`config.mk`:
```
export PLATFORM = ihp-sg13g2
export DESIGN_NAME = spi_bus_arbiter
export DESIGN_NICKNAME = d
export VERILOG_FILES = /design/src/rtl/spi_bus_arbiter.sv
export SDC_FILE = /design/constraint.sdc
export NUM_CORES = 1
export LEC_CHECK = 0
export BUFFER_PORTS_ARGS = -buffer_cell sg13g2_buf_2
export CELL_PAD_IN_SITES_DETAIL_PLACEMENT = 2
export CELL_PAD_IN_SITES_GLOBAL_PLACEMENT = 2
export CORE_ASPECT_RATIO = 0.75
export CORE_MARGIN = 20
export CORE_UTILIZATION = 34
export CTS_CLUSTER_SIZE = 4
export DETAILED_ROUTE_END_ITERATION = 10
export MAX_ROUTING_LAYER = Metal4
export PLACE_DENSITY = 0.74
export SLEW_MARGIN = 40
export SYNTH_ARGS = -nofsm -noshare
export SYNTH_HDL_FRONTEND = slang
export SYNTH_SLANG_ARGS = --single-unit
```
`constraint.sdc`:
```
create_clock -name i_clk -period 1.1 [get_ports i_clk]
set_clock_uncertainty 0.05 [all_clocks]
set_input_delay 0 -clock i_clk [delete_from_list [all_inputs] [get_ports i_clk]]
set_output_delay 0 -clock i_clk [all_outputs]
set_load 0.01 [all_outputs]
```
`src/rtl/spi_bus_arbiter.sv`:
```
// Two-port SPI bus arbiter: round-robin grant with guard gaps,
// registered mux outputs and a hold watchdog.
module spi_bus_arbiter #(
  parameter logic        CK_IDLE      = 1'b0,
  parameter int unsigned GUARD_CYCLES = 4,
  parameter int unsigned MAX_HOLD     = 0
) (
  input  logic i_clk,
  input  logic i_rst_n,
  input  logic i_req0,
  input  logic i_req1,
  input  logic i_spi_ck0,
  input  logic i_spi_ck1,
  input  logic i_spi_mosi0,
  input  logic i_spi_mosi1,
  output logic o_grant0,
  output logic o_grant1,
  output logic o_sel,
  output logic o_spi_ck,
  output logic o_spi_mosi,
  output logic o_busy,
  output logic o_timeout
);

  typedef enum logic [1:0] {
    S_IDLE,
    S_SWITCH,
    S_GRANT,
    S_GUARD
  } state_t;

  localparam logic [7:0]  GUARD_LD = 8'(GUARD_CYCLES);
  localparam logic [23:0] HOLD_LIM = 24'(MAX_HOLD - 1);
  localparam logic        WD_EN    = (MAX_HOLD != 0);

  state_t      r_state;
  logic        r_sel;
  logic        r_last;
  logic [1:0]  r_lock;
  logic [7:0]  r_gcnt;
  logic [23:0] r_hcnt;
  logic        r_grant0;
  logic        r_grant1;
  logic        r_ck;
  logic        r_mosi;
  logic        r_busy;
  logic        r_to;

  state_t      w_state_n;
  logic        w_sel_n;
  logic        w_last_n;
  logic [1:0]  w_lock_n;
  logic [7:0]  w_gcnt_n;
  logic [23:0] w_hcnt_n;
  logic        w_to_n;
  logic [1:0]  w_req;
  logic [1:0]  w_elig;
  logic        w_win;
  logic        w_req_sel;
  logic        w_gnt_n;
  logic        w_ck_n;
  logic        w_mosi_n;

  assign w_req     = {i_req1, i_req0};
  assign w_elig    = w_req & ~r_lock;
  assign w_req_sel = r_sel ? i_req1 : i_req0;
  // On a tie the port that did not own the bus last wins.
  assign w_win     = (w_elig == 2'b11) ? ~r_last : w_elig[1];

  always_comb begin
    w_state_n = r_state;
    w_sel_n   = r_sel;
    w_last_n  = r_last;
    w_lock_n  = r_lock & w_req;
    w_gcnt_n  = r_gcnt;
    w_hcnt_n  = r_hcnt;
    w_to_n    = 1'b0;
    case (r_state)
      S_IDLE: begin
        if (|w_elig) begin
          if (w_win == r_sel) begin
            w_state_n = S_GRANT;
            w_hcnt_n  = '0;
          end else begin
            w_sel_n   = w_win;
            w_gcnt_n  = GUARD_LD;
            w_state_n = S_SWITCH;
          end
        end
      end
      S_SWITCH: begin
        if (r_gcnt <= 8'd1) begin
          w_state_n = S_GRANT;
          w_hcnt_n  = '0;
        end else begin
          w_gcnt_n = r_gcnt - 8'd1;
        end
      end
      S_GRANT: begin
        if (!w_req_sel) begin
          w_last_n  = r_sel;
          w_gcnt_n  = GUARD_LD;
          w_state_n = S_GUARD;
        end else if (WD_EN && (r_hcnt == HOLD_LIM)) begin
          w_to_n          = 1'b1;
          w_lock_n[r_sel] = 1'b1;
          w_last_n        = r_sel;
          w_gcnt_n        = GUARD_LD;
          w_state_n       = S_GUARD;
        end else if (r_hcnt != '1) begin
          w_hcnt_n = r_hcnt + 24'd1;
        end
      end
      S_GUARD: begin
        if (r_gcnt <= 8'd1) begin
          w_state_n = S_IDLE;
        end else begin
          w_gcnt_n = r_gcnt - 8'd1;
        end
      end
      default: w_state_n = S_IDLE;
    endcase
  end

  // Mux follows the next state so the bus parks on the same edge
  // the grant drops.
  always_comb begin
    w_gnt_n  = (w_state_n == S_GRANT);
    w_ck_n   = CK_IDLE;
    w_mosi_n = 1'b0;
    if (w_gnt_n) begin
      w_ck_n   = w_sel_n ? i_spi_ck1 : i_spi_ck0;
      w_mosi_n = w_sel_n ? i_spi_mosi1 : i_spi_mosi0;
    end
  end

  always_ff @(posedge i_clk) begin
    if (!i_rst_n) begin
      r_state  <= S_IDLE;
      r_sel    <= 1'b0;
      r_last   <= 1'b1;
      r_lock   <= 2'b00;
      r_gcnt   <= '0;
      r_hcnt   <= '0;
      r_grant0 <= 1'b0;
      r_grant1 <= 1'b0;
      r_ck     <= CK_IDLE;
      r_mosi   <= 1'b0;
      r_busy   <= 1'b0;
      r_to     <= 1'b0;
    end else begin
      r_state  <= w_state_n;
      r_sel    <= w_sel_n;
      r_last   <= w_last_n;
      r_lock   <= w_lock_n;
      r_gcnt   <= w_gcnt_n;
      r_hcnt   <= w_hcnt_n;
      r_grant0 <= w_gnt_n & ~w_sel_n;
      r_grant1 <= w_gnt_n & w_sel_n;
      r_ck     <= w_ck_n;
      r_mosi   <= w_mosi_n;
      r_busy   <= (w_state_n != S_IDLE);
      r_to     <= w_to_n;
    end
  end

  assign o_grant0   = r_grant0;
  assign o_grant1   = r_grant1;
  assign o_sel      = r_sel;
  assign o_spi_ck   = r_ck;
  assign o_spi_mosi = r_mosi;
  assign o_busy     = r_busy;
  assign o_timeout  = r_to;

endmodule

```
`ihp-sg13g2_excerpts/config.mk`:
```
# Some lines of ihp-sg13g2/config.mk
# A value set with ?= is a default, which the design's own settings replace.
export DONT_USE_CELLS += \
sg13g2_lgcp_1 \
sg13g2_sighold \
sg13g2_slgcp_1 \
sg13g2_dfrbp_2
export CORE_MARGIN ?= 17.5
export PLACE_DENSITY ?= 0.65
export MIN_ROUTING_LAYER    ?= Metal2
export MAX_ROUTING_LAYER    ?= Metal5
```
`ihp-sg13g2_excerpts/tech.lef`:
```
# Some lines of ihp-sg13g2/lef/sg13g2_tech.lef
LAYER Metal2
  TYPE ROUTING ;
  DIRECTION VERTICAL ;
  PITCH 0.48 ;
  WIDTH 0.20 ;
END Metal2
LAYER Metal3
  TYPE ROUTING ;
  DIRECTION HORIZONTAL ;
  PITCH 0.42 ;
  WIDTH 0.20 ;
END Metal3
LAYER Metal4
  TYPE ROUTING ;
  DIRECTION VERTICAL ;
  PITCH 0.48 ;
  WIDTH 0.20 ;
END Metal4
LAYER Metal5
  TYPE ROUTING ;
  DIRECTION HORIZONTAL ;
  PITCH 0.42 ;
  WIDTH 0.20 ;
END Metal5
# Some lines of ihp-sg13g2/lef/sg13g2_stdcell.lef
SITE CoreSite
  CLASS CORE ;
  SIZE 0.48 BY 3.78 ;
END CoreSite
```
`ihp-sg13g2_excerpts/setRC.tcl`:
```
# Some lines of ihp-sg13g2/setRC.tcl
# Resistance in kohm and capacitance in pF, per um of wire. Final timing uses extracted values instead.
set_layer_rc -layer Metal2 -resistance 2.53519E-03 -capacitance 1.69121E-04
set_layer_rc -layer Metal3 -resistance 1.54329E-03 -capacitance 1.82832E-04
set_layer_rc -layer Metal4 -resistance 6.31424E-04 -capacitance 1.66454E-04
set_layer_rc -layer Metal5 -resistance 6.84051E-04 -capacitance 8.57431E-05
set_wire_rc -signal -resistance 2.07259E-03 -capacitance 1.73072E-04
set_wire_rc -clock -resistance 2.48603E-03 -capacitance 1.44812E-04
```
`ihp-sg13g2_excerpts/cells.lib`:
```
/* Excerpt of the cell library that the flow read, with its values unchanged. Cells: for some kinds
   of gate, the type with the most instances after synthesis (run 1). It also covers part of the
   worst setup path after synthesis (run 1). Some of that path's arcs have their delay table, in
   full. Where several tables fit an arc's edges, the slowest sets its delay; tables that set no
   delay on this path are left out. Further tables are examples, with their first few index points
   only. Everything else is left out. */
/* ihp-sg13g2/lib/sg13g2_stdcell_typ_1p20V_25C.lib */
library (sg13g2_stdcell_typ_1p20V_25C) {
  delay_model : table_lookup;
  capacitive_load_unit (1,pf);
  leakage_power_unit : "1pW";
  time_unit : "1ns";
  voltage_unit : "1V";
  nom_temperature : 25;
  nom_voltage : 1.2;
  operating_conditions (sg13g2_stdcell_typ_1p20V_25C) {
    process : 1;
    temperature : 25;
    voltage : 1.2;
  }
  lu_table_template (TIMING_DELAY_7x7ds1) {
    variable_1 : input_net_transition;
    variable_2 : total_output_net_capacitance;
  }
  power_lut_template (passive_POWER_7x1ds1) {
    variable_1 : input_transition_time;
  }
  cell (sg13g2_a21oi_1) {
    area : 9.072;
    cell_leakage_power : 114.477;
    pin (Y) {
      direction : "output";
      function : "!((A1*A2)+B1)";
    }
    pin (A1) {
      direction : "input";
      capacitance : 0.00301392;
    }
    pin (A2) {
      direction : "input";
      capacitance : 0.00304949;
    }
    pin (B1) {
      direction : "input";
      capacitance : 0.00287829;
    }
  }
  cell (sg13g2_a21oi_2) {
    area : 14.5152;
    pin (Y) {
      direction : "output";
      function : "!((A1*A2)+B1)";
      timing () {
        related_pin : "B1";
        timing_sense : negative_unate;
        timing_type : combinational;
        when : "(A1 * !A2)";
        cell_rise (TIMING_DELAY_7x7ds1) {
          index_1 ("0.0186, 0.0966, 0.174, 0.3294, 0.6408, 1.263, 2.5074");
          index_2 ("0.001, 0.0468, 0.078, 0.1296, 0.216, 0.36, 0.6");
          values ( \
            "0.0401992, 0.177198, 0.267732, 0.416975, 0.666553, 1.08196, 1.77466", \
            "0.0660543, 0.212434, 0.303201, 0.452871, 0.702881, 1.11871, 1.81278", \
            "0.0811689, 0.246335, 0.338157, 0.487712, 0.737717, 1.15453, 1.84717", \
            "0.101726, 0.305888, 0.406276, 0.560024, 0.810386, 1.22611, 1.91903", \
            "0.129708, 0.396979, 0.519972, 0.694218, 0.957056, 1.37613, 2.06865", \
            "0.166471, 0.522301, 0.680492, 0.899651, 1.20706, 1.66057, 2.36242", \
            "0.214104, 0.6855, 0.900527, 1.18816, 1.58371, 2.13, 2.91472" \
          );
        }
      }
    }
    pin (A1) {
      direction : "input";
      capacitance : 0.00581304;
    }
    pin (A2) {
      direction : "input";
      capacitance : 0.00608028;
    }
    pin (B1) {
      direction : "input";
      capacitance : 0.00564011;
    }
  }
  cell (sg13g2_dfrbpq_1) {
    area : 48.9888;
    cell_leakage_power : 510.516;
    pin (Q) {
      direction : "output";
      function : "IQ";
    }
    pin (CLK) {
      direction : "input";
      capacitance : 0.00276968;
      internal_power () {
        rise_power (passive_POWER_7x1ds1) {
          index_1 ("0.0186, 0.0966, 0.174");
          values ( \
            "0.0110468, 0.0106605, 0.0106869" \
          );
        }
      }
    }
    pin (D) {
      direction : "input";
      capacitance : 0.00141962;
    }
    pin (RESET_B) {
      direction : "input";
      capacitance : 0.00508666;
    }
    ff (IQ,IQN) {
      clear : "RESET_B'";
      clocked_on : "CLK";
      next_state : "D";
    }
  }
  cell (sg13g2_nand2_1) {
    area : 7.2576;
    cell_leakage_power : 81.2456;
    pin (Y) {
      direction : "output";
      function : "!(A*B)";
    }
    pin (A) {
      direction : "input";
      capacitance : 0.00288593;
    }
    pin (B) {
      direction : "input";
      capacitance : 0.00297812;
    }
  }
  cell (sg13g2_or2_1) {
    area : 9.072;
    pin (X) {
      direction : "output";
      function : "(A+B)";
      timing () {
        related_pin : "A";
        timing_sense : positive_unate;
        timing_type : combinational;
        cell_fall (TIMING_DELAY_7x7ds1) {
          index_1 ("0.0186, 0.0966, 0.174, 0.3294, 0.6408, 1.263, 2.5074");
          index_2 ("0.001, 0.0234, 0.039, 0.0648, 0.108, 0.18, 0.3");
          values ( \
            "0.0927283, 0.157376, 0.193404, 0.251186, 0.347438, 0.507274, 0.773598", \
            "0.122088, 0.187558, 0.223618, 0.281505, 0.377676, 0.537585, 0.803749", \
            "0.142595, 0.209748, 0.246085, 0.304107, 0.400403, 0.56034, 0.826462", \
            "0.172335, 0.242905, 0.279786, 0.338107, 0.434607, 0.594686, 0.861024", \
            "0.213307, 0.291009, 0.328787, 0.387454, 0.484162, 0.64445, 0.910705", \
            "0.26711, 0.357022, 0.396859, 0.456482, 0.553222, 0.713341, 0.979829", \
            "0.336375, 0.446058, 0.490839, 0.553883, 0.653295, 0.813734, 1.08136" \
          );
        }
      }
    }
    pin (A) {
      direction : "input";
      capacitance : 0.00246875;
    }
    pin (B) {
      direction : "input";
      capacitance : 0.00229712;
    }
  }
}
```
# Cells and area after synthesis (run 1), for the excerpt's cell types
[synth_cell_usage]
columns = ["cell_type", "n", "area_um2"]
rows = [
  ["dfrbpq_1", 19, 930.8],
  ["a21oi_1", 13, 117.9],
  ["nand2_1", 9, 65.3],
  ["or2_1", 4, 36.3],
  ["a21oi_2", 1, 14.5],
  ["other types (24)", 68, 716.7],
  ["all cells", 114, 1881.5],
]

# Slew, load and delay along the worst setup path after synthesis (run 1)
# Ideal clock, no wire load.
[synth_path_start]
kind = "register -> register"
launch_clk_at_ns = 0.0000
[synth_arcs]
columns = ["cell_type", "pins", "edges", "input_slew_ns", "load_cap_pF", "cell_delay_ns", "out_arrival_ns"]
rows = [
  ["dfrbpq_1", "CLK to Q", "rise to fall", 0.0000, 0.0168, 0.1839, 0.1839],
  ["buf_16", "A to X", "fall to fall", 0.0597, 0.0290, 0.0876, 0.2715],
  ["or2_1", "A to X", "fall to fall", 0.0228, 0.0142, 0.1324, 0.4039],
  ["a21oi_2", "B1 to Y", "fall to rise", 0.0603, 0.0147, 0.0965, 0.5004],
  ["nand4_1", "B to Y", "rise to fall", 0.0915, 0.0058, 0.1349, 0.6353],
  ["a221oi_1", "B2 to Y", "fall to rise", 0.1073, 0.0100, 0.2202, 0.8554],
  ["nor2b_1", "B_N to Y", "rise to rise", 0.1953, 0.0014, 0.1336, 0.9890],
]
[synth_path_end]
arrival_time_ns = 0.9890
required_time_ns = 0.9235
setup_slack_ns = -0.0655

==> results of run 1 <==
final cells by class:
type	count	area [um2]
clock buffers	6	79.8
clock inverters	1	5.44
fillers	351	2730
inverters	7	38.1
multi-input cells	81	826
flip-flops and latches	19	936
tie cells	20	145
repair buffers	48	412
through the flow:
step | cell area [um2] | utilization
floorplan | 2020 | -
global placement | 2270 | 0.439
detailed placement | 2270 | 0.439
CTS | 2440 | 0.472
global route | 2440 | 0.473
finish | 2440 | 0.473
where the power goes:
part / total, mW / switching [mW] / internal (mW)
Sequential: 1.20 / 0.0618 / 1.14
Combinational: 0.876 / 0.470 / 0.406
Clock: 0.358 / 0.177 / 0.180
Total: 2.44 / 0.710 / 1.73
flip-flops by register name (all words and copies together), names as in the netlist:
signal	cells
r_gcnt	8
o_sel	1
r_lock	2
o_grant0	1
r_last	1
o_grant1	1
o_spi_mosi	1
o_spi_ck	1
o_busy	1
r_state	2
repair_timing:
| action | in CTS | in global routing |
|---|---|---|
| setup buffers | 2 | 1 |
| cloned | 0 | 0 |
| setup endpoints to repair | 13 | 14 |
| hold endpoints to repair | 3 | 0 |
| hold buffers | 4 | 0 |
| pin swaps | 3 | 3 |
| gates resized for setup | 2 | 1 |
cell usage after synthesis, types with 3 or more instances:
cell type / instances
or2_1: 4
nor2b_1: 5
nand3_1: 6
and2_1: 6
nand2b_1: 3
o21ai_1: 8
nor2_1: 5
a21o_1: 3
a21oi_1: 13
dfrbpq_1: 19
nand2_1: 9
inv_1: 7
mux2_1: 5
final timing paths:
check            start    endpoint  slack [ns]  cells past startpoint
max          r_gcnt[4]    o_grant1       -0.14                      6
min            i_rst_n  r_state[1]        0.02                      3
max reg2reg  r_gcnt[4]    o_grant1       -0.14                      6
min reg2reg  r_lock[0]   r_lock[0]        0.24                      1
worst max-delay path, stage by stage (launching register included):
cell      delay [ns]
dfrbpq_2        0.19
nor4_2          0.17
nand3_1         0.15
mux2_1          0.17
a221oi_1        0.15
buf_2           0.13
nor2b_1         0.10
cell families after synthesis:
logic type / Yosys count / synth area share
simple gates: 49 / 0.245
compound gates: 27 / 0.143
other cells: 2 / 0.00771
flops: 19 / 0.495
mux: 5 / 0.0482
buf+inv: 12 / 0.0617
layer usage:
metal	up-vias	share of wire	GRT usage
Metal5	-	0	-
Metal4	0	0.0075	0
Metal2	441	0.60	0.140
Metal1	522	-	-
Metal3	12	0.39	0.0719
==> flow_summary.html, run 1 <==
<table>
<tr><th>Metric</th><th>Value</th></tr>
<tr><th colspan="2">Detailed routing</th></tr>
<tr><td>Drt drc</td><td>0</td></tr>
<tr><td>Antenna violation net count after detailed routing</td><td>0</td></tr>
<tr><td>Detailed-route via count</td><td>~980</td></tr>
<tr><td>1st-iter DRT viols</td><td>27</td></tr>
<tr><td>Ratio of routed vias to standard cells</td><td>5.36</td></tr>
<tr><td>Routed Metal4 length</td><td>34 um</td></tr>
<tr><td>Wire length on Metal3</td><td>1790 um</td></tr>
<tr><td>Metal2 routed wirelength after detailed routing</td><td>2740 um</td></tr>
<tr><td>Total length of routed wires</td><td>4560 um</td></tr>
<tr><td>Iteration count of the initial detailed-routing pass</td><td>4</td></tr>
<tr><td>Detail-routed net length per standard cell</td><td>25.0 um</td></tr>
<tr><th colspan="2">Logic synthesis</th></tr>
<tr><td>Warnings, synthesis</td><td>1</td></tr>
<tr><td>Share of synthesized area occupied by flip-flops and latches</td><td>0.495</td></tr>
<tr><td>Synth Instances</td><td>114</td></tr>
<tr><td>Most area-hungry cell type in the Yosys netlist</td><td>dfrbpq_1</td></tr>
<tr><td>Post-synthesis instance area</td><td>0.00188 mm2</td></tr>
<tr><td>Top cells by area, synth</td><td>dfrbpq_1 49%, a21oi_1 6.3%, mux2_1 4.8%</td></tr>
<tr><td>Leading register cell type out of synthesis</td><td>dfrbpq_1</td></tr>
<tr><td>Synth unique cells</td><td>29</td></tr>
<tr><td>Synthesized area divided by synthesized cell count</td><td>roughly 17 um2</td></tr>
<tr><td>Synth Register Bits</td><td>19</td></tr>
<tr><td>Fraction of synthesized cell area taken by the top area cell type</td><td>0.495</td></tr>
<tr><th colspan="2">Finish</th></tr>
<tr><td>Final non-filler cell total</td><td>182</td></tr>
<tr><td>Commonest cells after routing, fill and taps aside</td><td>30 x buf_1, 19 x tiehi, 16 x dfrbpq_1</td></tr>
<tr><td>Final net count</td><td>190</td></tr>
<tr><td>Antenna cell count</td><td>0</td></tr>
<tr><td>Most frequent standard cell in the layout excluding fill and tap cells</td><td>buf_1</td></tr>
<tr><td>Growth of design area from synthesis to finish</td><td>29.8%</td></tr>
<tr><td>Fraction of final layout cells with drive strength greater than 1</td><td>0.154</td></tr>
<tr><th colspan="2">Global route</th></tr>
<tr><td>Overall fraction of global-route tracks in use</td><td>0.0709</td></tr>
<tr><td>Maximum number of pins on one net before global-route repair</td><td>9</td></tr>
<tr><td>Vias in the first global route</td><td>1069</td></tr>
<tr><td>Global-route wire length before repair</td><td>7070 um</td></tr>
<tr><td>Congestion Overflow GR</td><td>0</td></tr>
<tr><td>Initial antenna violation count</td><td>0</td></tr>
<tr><th colspan="2">Place</th></tr>
<tr><td>Number of port buffers</td><td>13</td></tr>
<tr><td>Total half-perimeter wirelength after legalization and detailed placement</td><td>3530 um</td></tr>
<tr><td>Placer Congestion</td><td>around 0.58</td></tr>
<tr><td>Worst slack, placed</td><td>-0.133 ns</td></tr>
<tr><td>Placed cell count</td><td>around 170</td></tr>
<tr><th colspan="2">Power</th></tr>
<tr><td>Lkg Pwr</td><td>175 nW</td></tr>
<tr><td>PnR Total Power</td><td>2.44 mW</td></tr>
<tr><td>Power per cell area</td><td>998 mW/mm2</td></tr>
<tr><td>IR Drop Worst-Case VDD</td><td>between 6 and 7 mV</td></tr>
<tr><th colspan="2">Timing</th></tr>
<tr><td>Headroom to the max-slew limit</td><td>0.904</td></tr>
<tr><td>Ratio of final minimum period to clock period</td><td>1.12</td></tr>
<tr><td>Final count of hold timing violations</td><td>0</td></tr>
<tr><td>Unrepaired setup endpoints after global routing</td><td>true</td></tr>
<tr><td>Endpoints failing setup</td><td>13</td></tr>
<tr><td>Total negative slack for setup checks</td><td>-0.956 ns</td></tr>
<tr><td>Measured slew at the worst slew-check pin</td><td>0.240 ns</td></tr>
<tr><td>Final worst slack</td><td>-0.137 ns</td></tr>
<tr><td>Worst hold slack after final layout</td><td>0.0178 ns</td></tr>
<tr><td>Final worst path period need</td><td>1.24 ns</td></tr>
<tr><td>Max-fanout violation count</td><td>0</td></tr>
<tr><td>Max Fclk</td><td>808 MHz</td></tr>
<tr><td>Final count of pins violating max slew</td><td>0</td></tr>
<tr><th colspan="2">CTS</th></tr>
<tr><td>Number of sinks on the clock net</td><td>19</td></tr>
<tr><td>Clock tree from TritonCTS</td><td>done</td></tr>
<tr><td>Clock slew at the register clock pins of the worst setup and hold paths</td><td>0.04 ns</td></tr>
<tr><td>Number of levels the H-tree was split into</td><td>2</td></tr>
<tr><td>Clock tree root driver cell</td><td>buf_4</td></tr>
<tr><td>Number of buffers on the longest clock path</td><td>2</td></tr>
<tr><td>Worst skew pair latency</td><td>0.19 ns</td></tr>
<tr><td>Number of clock buffers inserted by TritonCTS</td><td>5</td></tr>
<tr><th colspan="2">Floorplanning</th></tr>
<tr><td>Chip Height</td><td>104 um</td></tr>
<tr><td>Horizontal extent of the die</td><td>126 um</td></tr>
<tr><td>Tapcell Cnt</td><td>0</td></tr>
<tr><td>Total die area</td><td>approximately 0.013 mm2</td></tr>
<tr><td>Core outline area</td><td>0.00517 mm2</td></tr>
<tr><td>Starting density of the core</td><td>0.364</td></tr>
<tr><td>Top-level I/O count</td><td>15</td></tr>
<tr><td>Standard-cell rows</td><td>16</td></tr>
<tr><th colspan="2">Critical path</th></tr>
<tr><td>Critical Path Fanout Max</td><td>4</td></tr>
<tr><td>Data required time at the worst endpoint</td><td>1.12 ns</td></tr>
<tr><td>Startpoint-to-endpoint class of the critical path</td><td>flop to flop</td></tr>
<tr><td>Sort of element at the end of the critical path</td><td>flop</td></tr>
<tr><td>Category of the worst setup path launch point</td><td>flop</td></tr>
<tr><td>Arrival time reported for the critical path endpoint</td><td>1.26 ns</td></tr>
<tr><th colspan="2">Run status</th></tr>
<tr><td>Run status</td><td>complete, but fails checks</td></tr>
<tr><td>Failing checks</td><td>setup timing</td></tr>
<tr><th colspan="2">Job</th></tr>
<tr><td>Max Cap Violations</td><td>0</td></tr>
<tr><th colspan="2">Hold path</th></tr>
<tr><td>Type of the worst min-delay path</td><td>primary input to flop</td></tr>
</table>
(Power assumes the default switching activity.)
==> inputs of run 2 (changes only) <==
--- a/config.mk
+++ b/config.mk
@@ -15,6 +15,7 @@
 export DETAILED_ROUTE_END_ITERATION = 10
 export MAX_ROUTING_LAYER = Metal4
 export PLACE_DENSITY = 0.74
+export RECOVER_POWER = 100
 export SLEW_MARGIN = 40
 export SYNTH_ARGS = -nofsm -noshare
 export SYNTH_HDL_FRONTEND = slang
==> flow_summary.html, run 2 (synthesis results as in run 1) <==
<table>
<tr><th>Metric</th><th>Value</th></tr>
<tr><th colspan="2">Critical path</th></tr>
<tr><td>Cell at the slowest stage of the critical path</td><td>dfrbpq_2</td></tr>
<tr><td>Critical Path Fanout Max</td><td>4 (unchanged)</td></tr>
<tr><td>Category of the worst setup path launch point</td><td>flop</td></tr>
<tr><td>Critical Path Max Stage Delay</td><td>0.19 ns (about the same)</td></tr>
<tr><td>Arrival time reported for the critical path endpoint</td><td>1.26 ns (about the same)</td></tr>
<tr><td>Startpoint-to-endpoint class of the critical path</td><td>flop to flop</td></tr>
<tr><td>Crit path cell chain</td><td>nor4_2 -&gt; nand3_1 -&gt; mux2_1 -&gt; a221oi_1 -&gt; buf_2 -&gt; nor2b_1</td></tr>
<tr><td>Data required time at the worst endpoint</td><td>1.12 ns (about the same)</td></tr>
<tr><td>Sort of element at the end of the critical path</td><td>flop</td></tr>
<tr><td>Worst R2R Path Depth</td><td>6 (unchanged)</td></tr>
<tr><th colspan="2">Floorplanning</th></tr>
<tr><td>Standard-cell rows</td><td>16 (unchanged)</td></tr>
<tr><td>Top-level I/O count</td><td>15 (unchanged)</td></tr>
<tr><td>Total die area</td><td>0.0131 mm2 (unchanged)</td></tr>
<tr><td>Starting density of the core</td><td>0.364 (unchanged)</td></tr>
<tr><td>Horizontal extent of the die</td><td>126 um (unchanged)</td></tr>
<tr><td>Core outline area</td><td>0.00517 mm2 (unchanged)</td></tr>
<tr><td>Chip Height</td><td>104 um (unchanged)</td></tr>
<tr><td>Tapcell Cnt</td><td>0 (unchanged)</td></tr>
<tr><th colspan="2">Finish</th></tr>
<tr><td>Largest register by flop count</td><td>r_gcnt</td></tr>
<tr><td>Growth of design area from synthesis to finish</td><td>29.0%</td></tr>
<tr><td>Largest registers</td><td>r_gcnt x8, r_lock x2, r_state x2</td></tr>
<tr><td>Commonest cells after routing, fill and taps aside</td><td>38 x buf_1, 19 x tiehi, 16 x dfrbpq_1</td></tr>
<tr><td>Most frequent standard cell in the layout excluding fill and tap cells</td><td>buf_1</td></tr>
<tr><td>Antenna cell count</td><td>0 (unchanged)</td></tr>
<tr><td>Post-layout instance area</td><td>0.00243 mm2 (-0.59%)</td></tr>
<tr><td>Final net count</td><td>190 (unchanged)</td></tr>
<tr><td>Fraction of final layout cells with drive strength greater than 1</td><td>0.110 (-0.0440)</td></tr>
<tr><td>Number of flip-flops under the largest register name</td><td>8 (unchanged)</td></tr>
<tr><th colspan="2">Timing</th></tr>
<tr><td>Final count of hold timing violations</td><td>0 (unchanged)</td></tr>
<tr><td>Final worst path period need</td><td>1.24 ns (+0.00103 ns)</td></tr>
<tr><td>Worst hold slack after final layout</td><td>0.0183 ns (+0.000468 ns)</td></tr>
<tr><td>Max Fclk</td><td>808 MHz (about the same)</td></tr>
<tr><td>Final count of pins violating max slew</td><td>0 (unchanged)</td></tr>
<tr><td>Final worst slack</td><td>-0.138 ns (-0.00104 ns)</td></tr>
<tr><td>Endpoints failing setup</td><td>13 (unchanged)</td></tr>
<tr><td>Measured slew at the worst slew-check pin</td><td>0.241 ns (+0.000271 ns)</td></tr>
<tr><td>Unrepaired setup endpoints after global routing</td><td>true</td></tr>
<tr><td>Headroom to the max-slew limit</td><td>0.904 (about the same)</td></tr>
<tr><td>Ratio of final minimum period to clock period</td><td>1.13 (about the same)</td></tr>
<tr><td>Max-fanout violation count</td><td>0 (unchanged)</td></tr>
<tr><th colspan="2">Power</th></tr>
<tr><td>Power per cell area</td><td>999 mW/mm2 (about the same)</td></tr>
<tr><td>Lkg Pwr</td><td>175 nW (-0.14%)</td></tr>
<tr><td>IR Drop Worst-Case VDD</td><td>6.54 mV (about the same)</td></tr>
<tr><th colspan="2">CTS</th></tr>
<tr><td>Clock tree from TritonCTS</td><td>done</td></tr>
<tr><td>Number of clock buffers inserted by TritonCTS</td><td>5 (unchanged)</td></tr>
<tr><td>Clock tree root driver cell</td><td>buf_4</td></tr>
<tr><td>Number of levels the H-tree was split into</td><td>2 (unchanged)</td></tr>
<tr><td>Number of buffers on the longest clock path</td><td>2 (unchanged)</td></tr>
<tr><td>Worst skew pair latency</td><td>0.19 ns (about the same)</td></tr>
<tr><td>Number of sinks on the clock net</td><td>19 (unchanged)</td></tr>
<tr><td>Clock slew at the register clock pins of the worst setup and hold paths</td><td>0.04 ns (about the same)</td></tr>
<tr><th colspan="2">Place</th></tr>
<tr><td>Placer Congestion</td><td>0.579 (unchanged)</td></tr>
<tr><td>Number of port buffers</td><td>13 (unchanged)</td></tr>
<tr><td>Post-DP Area</td><td>0.00227 mm2 (unchanged)</td></tr>
<tr><td>Total half-perimeter wirelength after legalization and detailed placement</td><td>3530 um (unchanged)</td></tr>
<tr><th colspan="2">Detailed routing</th></tr>
<tr><td>Iteration count of the initial detailed-routing pass</td><td>4 (unchanged)</td></tr>
<tr><td>1st-iter DRT viols</td><td>28 (+3.7%)</td></tr>
<tr><td>Drt drc</td><td>0 (unchanged)</td></tr>
<tr><td>Total length of routed wires</td><td>4540 um (-0.33%)</td></tr>
<tr><td>Ratio of routed vias to standard cells</td><td>5.37 (+0.21%)</td></tr>
<tr><td>Detailed-route via count</td><td>977 (+0.21%)</td></tr>
<tr><td>Antenna violation net count after detailed routing</td><td>0 (unchanged)</td></tr>
<tr><td>Detail-routed net length per standard cell</td><td>25.0 um (-0.33%)</td></tr>
<tr><th colspan="2">Run status</th></tr>
<tr><td>Failing checks</td><td>setup timing</td></tr>
<tr><td>Run status</td><td>complete, but fails checks</td></tr>
<tr><th colspan="2">Global route</th></tr>
<tr><td>Maximum number of pins on one net before global-route repair</td><td>9 (unchanged)</td></tr>
<tr><td>Overall fraction of global-route tracks in use</td><td>0.0709 (unchanged)</td></tr>
<tr><td>Global-route wire length before repair</td><td>7070 um (unchanged)</td></tr>
<tr><td>Initial antenna violation count</td><td>0 (unchanged)</td></tr>
<tr><td>Congestion Overflow GR</td><td>0 (unchanged)</td></tr>
<tr><td>Vias in the first global route</td><td>1069 (unchanged)</td></tr>
<tr><th colspan="2">Hold path</th></tr>
<tr><td>Hold Path Stages</td><td>3 (unchanged)</td></tr>
<tr><td>Type of the worst min-delay path</td><td>primary input to flop</td></tr>
<tr><th colspan="2">Job</th></tr>
<tr><td>Max Cap Violations</td><td>0 (unchanged)</td></tr>
</table>
-- run 2: changes by cell type in the layout (fill, tap and decap cells not counted) --
cell / previous run / this run
buf_1: 30 / 38
buf_2: 15 / 7
-- run 2: final cells by class --
type | instances | area (um2)
sequential | 19 | 936
clock buffer | 6 | 79.8
tie | 20 | 145
multi-input combinational | 81 | 826
inverter | 7 | 38.1
timing repair buffer | 48 | 397
fill | 356 | 2740
clock inverter | 1 | 5.44
-- run 2: layer usage --
metal   global-route usage  up-vias  wire (um)
Metal2               0.140      443       2720
Metal4                   0        0         34
Metal5                   -        -          0
Metal1                   -      522          -
Metal3              0.0719       12       1790
-- run 2: where the power goes --
part           internal, mW  switching, mW  total (mW)
Sequential             1.14         0.0611        1.20
Clock                 0.180          0.178       0.358
Combinational         0.393          0.470       0.863
-- run 2: timing repair --
item,4_1_cts,5_1_grt
pin swaps,3,3
hold endpoints to repair,3,0
gates cloned,0,0
resized for setup,2,1
setup buffers,2,1
hold buffers,4,0
setup endpoints to repair,13,14
-- run 2: metrics by stage --
stage               setup WS (ns)   util  power, mW  std cells  setup TNS [ns]
finish                     -0.138  0.470       2.43        182          -0.957
global placement          -0.0907  0.439       2.00        169          -0.366
global route               -0.195  0.470       2.58        182           -2.01
floorplan                 -0.0239      -       1.74        132         -0.0440
detailed placement         -0.133  0.439       2.06        169           -1.25
CTS                        -0.134  0.472       2.45        182           -1.31
-- run 2: final timing paths --
check             startpoint    endpoint  slack, ns
hold reg to reg    r_lock[0]   r_lock[0]       0.24
setup reg to reg   r_gcnt[4]    o_grant1      -0.14
setup / recovery   r_gcnt[4]    o_grant1      -0.14
hold / removal       i_rst_n  r_state[1]       0.02
-- run 2: critical path: cells and delay by family, from the launching register on --
| family | cells | cell delay (ns) |
|---|---|---|
| buffers and inverters | 1 | 0.13 |
| AND/OR/NAND/NOR | 3 | 0.42 |
| AO/OA/AOI/OAI | 1 | 0.15 |
| multiplexers | 1 | 0.17 |
| flip-flops | 1 | 0.19 |
==> inputs of run 3 (changes only) <==
--- a/config.mk
+++ b/config.mk
@@ -5,7 +5,7 @@
 export SDC_FILE = /design/constraint.sdc
 export NUM_CORES = 1
 export LEC_CHECK = 0
-export BUFFER_PORTS_ARGS = -buffer_cell sg13g2_buf_2
+export BUFFER_PORTS_ARGS = -buffer_cell sg13g2_buf_1
 export CELL_PAD_IN_SITES_DETAIL_PLACEMENT = 2
 export CELL_PAD_IN_SITES_GLOBAL_PLACEMENT = 2
 export CORE_ASPECT_RATIO = 0.75
==> constraint.sdc (replaced) <==
create_clock -name i_clk -period 1.1 [get_ports i_clk]
set_clock_uncertainty 0.05 [all_clocks]
set_input_delay 0 -clock i_clk [delete_from_list [all_inputs] [get_ports i_clk]]
set_output_delay 0 -clock i_clk [all_outputs]
set_load 0.005 [all_outputs]
==> flow_summary.html, run 3 (synthesis results as in run 1) <==
<table>
<tr><th>Metric</th><th>Value</th></tr>
<tr><th colspan="2">Detailed routing</th></tr>
<tr><td>Antenna violation net count after detailed routing</td><td>0 (unchanged)</td></tr>
<tr><td>Detail-routed net length per standard cell</td><td>24.4 um (-2.4%)</td></tr>
<tr><td>Drt drc</td><td>0 (unchanged)</td></tr>
<tr><td>Iteration count of the initial detailed-routing pass</td><td>4 (unchanged)</td></tr>
<tr><td>Ratio of routed vias to standard cells</td><td>5.26 (-2.0%)</td></tr>
<tr><td>Detailed-route via count</td><td>979 (+0.20%)</td></tr>
<tr><td>Total length of routed wires</td><td>4530 um (-0.22%)</td></tr>
<tr><td>1st-iter DRT viols</td><td>53 (+89%)</td></tr>
<tr><th colspan="2">Timing</th></tr>
<tr><td>Final count of hold timing violations</td><td>0 (unchanged)</td></tr>
<tr><td>Final worst path period need</td><td>1.20 ns (-0.0392 ns)</td></tr>
<tr><td>Unrepaired setup endpoints after global routing</td><td>true</td></tr>
<tr><td>Worst hold slack after final layout</td><td>0.0143 ns (-0.00395 ns)</td></tr>
<tr><td>Final count of pins violating max slew</td><td>0 (unchanged)</td></tr>
<tr><td>Max Fclk</td><td>834 MHz (+3.3%)</td></tr>
<tr><td>Total negative slack for setup checks</td><td>-0.898 ns (+0.0591 ns)</td></tr>
<tr><td>Max-fanout violation count</td><td>0 (unchanged)</td></tr>
<tr><td>Final worst slack</td><td>-0.0990 ns (+0.0392 ns)</td></tr>
<tr><td>Headroom to the max-slew limit</td><td>0.915 (+0.0110)</td></tr>
<tr><td>Endpoints failing setup</td><td>13 (unchanged)</td></tr>
<tr><td>Measured slew at the worst slew-check pin</td><td>0.213 ns (-0.0275 ns)</td></tr>
<tr><td>Ratio of final minimum period to clock period</td><td>1.09 (-0.0356)</td></tr>
<tr><th colspan="2">Critical path</th></tr>
<tr><td>Crit path cell chain</td><td>nor4_2 -&gt; nand3_1 -&gt; mux2_1 -&gt; a221oi_1 -&gt; buf_2 -&gt; nor2b_2</td></tr>
<tr><td>Sort of element at the end of the critical path</td><td>flop</td></tr>
<tr><td>Data required time at the worst endpoint</td><td>1.13 ns (about the same)</td></tr>
<tr><td>Worst R2R Start</td><td>r_gcnt[6]</td></tr>
<tr><td>Startpoint-to-endpoint class of the critical path</td><td>flop to flop</td></tr>
<tr><td>Worst R2R Path Depth</td><td>6 (unchanged)</td></tr>
<tr><td>Internal reg-to-reg setup slack</td><td>-0.1 ns (+0.04 ns)</td></tr>
<tr><td>Cell at the slowest stage of the critical path</td><td>dfrbpq_2</td></tr>
<tr><td>Critical Path Fanout Max</td><td>4 (unchanged)</td></tr>
<tr><td>Category of the worst setup path launch point</td><td>flop</td></tr>
<tr><td>Arrival time reported for the critical path endpoint</td><td>1.23 ns (-0.03 ns)</td></tr>
<tr><td>Reg-to-reg endpoint</td><td>o_grant1</td></tr>
<tr><td>Critical Path Max Stage Delay</td><td>0.19 ns (about the same)</td></tr>
<tr><td>Critical Path Start</td><td>r_gcnt[6]</td></tr>
<tr><th colspan="2">CTS</th></tr>
<tr><td>Number of buffers on the longest clock path</td><td>2 (unchanged)</td></tr>
<tr><td>Worst skew pair latency</td><td>0.20 ns (about the same)</td></tr>
<tr><td>Number of clock buffers inserted by TritonCTS</td><td>5 (unchanged)</td></tr>
<tr><td>Clock slew at the register clock pins of the worst setup and hold paths</td><td>0.04 ns (about the same)</td></tr>
<tr><td>Clock tree root driver cell</td><td>buf_4</td></tr>
<tr><td>Clock tree from TritonCTS</td><td>done</td></tr>
<tr><td>Number of sinks on the clock net</td><td>19 (unchanged)</td></tr>
<tr><td>Number of levels the H-tree was split into</td><td>2 (unchanged)</td></tr>
<tr><th colspan="2">Place</th></tr>
<tr><td>Worst slack, placed</td><td>-0.103 ns (+0.0307 ns)</td></tr>
<tr><td>Number of port buffers</td><td>13 (unchanged)</td></tr>
<tr><td>Post-DP Area</td><td>0.00228 mm2 (+0.32%)</td></tr>
<tr><td>Total half-perimeter wirelength after legalization and detailed placement</td><td>3370 um (-4.5%)</td></tr>
<tr><td>Placer Congestion</td><td>0.579 (about the same)</td></tr>
<tr><td>Placed cell count</td><td>171 (+1.2%)</td></tr>
<tr><th colspan="2">Floorplanning</th></tr>
<tr><td>Core outline area</td><td>0.00517 mm2 (unchanged)</td></tr>
<tr><td>Tapcell Cnt</td><td>0 (unchanged)</td></tr>
<tr><td>Standard-cell rows</td><td>16 (unchanged)</td></tr>
<tr><td>Starting density of the core</td><td>0.364 (unchanged)</td></tr>
<tr><td>Total die area</td><td>0.0131 mm2 (unchanged)</td></tr>
<tr><td>Top-level I/O count</td><td>15 (unchanged)</td></tr>
<tr><td>Chip Height</td><td>104 um (unchanged)</td></tr>
<tr><td>Horizontal extent of the die</td><td>126 um (unchanged)</td></tr>
<tr><th colspan="2">Run status</th></tr>
<tr><td>Run status</td><td>complete, but fails checks</td></tr>
<tr><td>Failing checks</td><td>setup timing</td></tr>
<tr><th colspan="2">Finish</th></tr>
<tr><td>Post-layout instance area</td><td>0.00249 mm2 (+2.5%)</td></tr>
<tr><td>Final net count</td><td>193 (+1.6%)</td></tr>
<tr><td>Commonest cells after routing, fill and taps aside</td><td>46 x buf_1, 19 x tiehi, 15 x dfrbpq_1</td></tr>
<tr><td>Antenna cell count</td><td>0 (unchanged)</td></tr>
<tr><td>Fraction of final layout cells with drive strength greater than 1</td><td>0.134 (+0.0245)</td></tr>
<tr><td>Final non-filler cell total</td><td>186 (+2.2%)</td></tr>
<tr><td>Largest registers</td><td>r_gcnt x8, r_lock x2, r_state x2</td></tr>
<tr><td>Largest register by flop count</td><td>r_gcnt</td></tr>
<tr><td>Number of flip-flops under the largest register name</td><td>8 (unchanged)</td></tr>
<tr><td>Utilization of the core after routing</td><td>0.481 (+0.0116)</td></tr>
<tr><td>Most frequent standard cell in the layout excluding fill and tap cells</td><td>buf_1</td></tr>
<tr><td>Growth of design area from synthesis to finish</td><td>32.2%</td></tr>
<tr><th colspan="2">Global route</th></tr>
<tr><td>Overall fraction of global-route tracks in use</td><td>0.0672 (-0.00370)</td></tr>
<tr><td>Initial antenna violation count</td><td>0 (unchanged)</td></tr>
<tr><td>Congestion Overflow GR</td><td>0 (unchanged)</td></tr>
<tr><td>Global-route wire length before repair</td><td>6880 um (-2.6%)</td></tr>
<tr><td>Vias in the first global route</td><td>1087 (+1.7%)</td></tr>
<tr><td>Maximum number of pins on one net before global-route repair</td><td>9 (unchanged)</td></tr>
<tr><th colspan="2">Power</th></tr>
<tr><td>Lkg Pwr</td><td>173 nW (-1.0%)</td></tr>
<tr><td>PnR Total Power</td><td>2.52 mW (+3.9%)</td></tr>
<tr><td>IR Drop Worst-Case VDD</td><td>5.77 mV (-12%)</td></tr>
<tr><td>Power per cell area</td><td>1010 mW/mm2 (+1.4%)</td></tr>
<tr><th colspan="2">Hold path</th></tr>
<tr><td>End point of the most critical hold path</td><td>o_spi_ck</td></tr>
<tr><td>Type of the worst min-delay path</td><td>primary input to flop</td></tr>
<tr><td>Min-Delay Startpoint</td><td>i_spi_ck1</td></tr>
<tr><td>Hold Path Stages</td><td>3 (unchanged)</td></tr>
<tr><th colspan="2">Job</th></tr>
<tr><td>Max Cap Violations</td><td>0 (unchanged)</td></tr>
</table>
[run 3: repair_timing]
item                       in CTS  in global routing
setup endpoints to repair      13                 14
gates resized for setup         1                 11
hold buffers                    2                  0
hold endpoints to repair        2                  0
setup buffers                   1                  4
pin swaps                       1                  8
[run 3: power breakdown]
group          internal, mW  switching (mW)
Clock                 0.190           0.175
Combinational         0.453           0.505
Sequential             1.14          0.0521
Total                  1.79           0.732
[run 3: critical path: cells and delay by family (launching register included)]
family,cells,cell delay (ns)
AOI/OAI and AO/OA,1,0.14
DFF,1,0.19
buffers and inverters,1,0.13
and+or+nand+nor,3,0.41
muxes,1,0.17
[run 3: cell type report]
type                       instances  area (um2)
clock inverter                     1        5.44
tie                               20         145
clock buffer                       7        87.1
sequential                        19         938
multi-input combinational         81         862
inverter                           7        38.1
timing repair buffer              51         412
fill                             352        2680
[run 3: worst max path at each step]
stage | end | depth (start not counted)
4_1_cts | o_grant1 | 7
5_1_grt | o_grant1 | 6
6_report | o_grant1 | 6
2_1_floorplan | o_grant1 | 5
3_3_place_gp | o_grant1 | 6
3_5_place_dp | o_grant1 | 6
[run 3: layer usage]
metal | wire length (um) | track usage | up-vias
Metal5 | 0 | - | -
Metal4 | 10 | 0 | 0
Metal3 | 1780 | 0.0687 | 2
Metal2 | 2740 | 0.132 | 450
Metal1 | - | - | 527
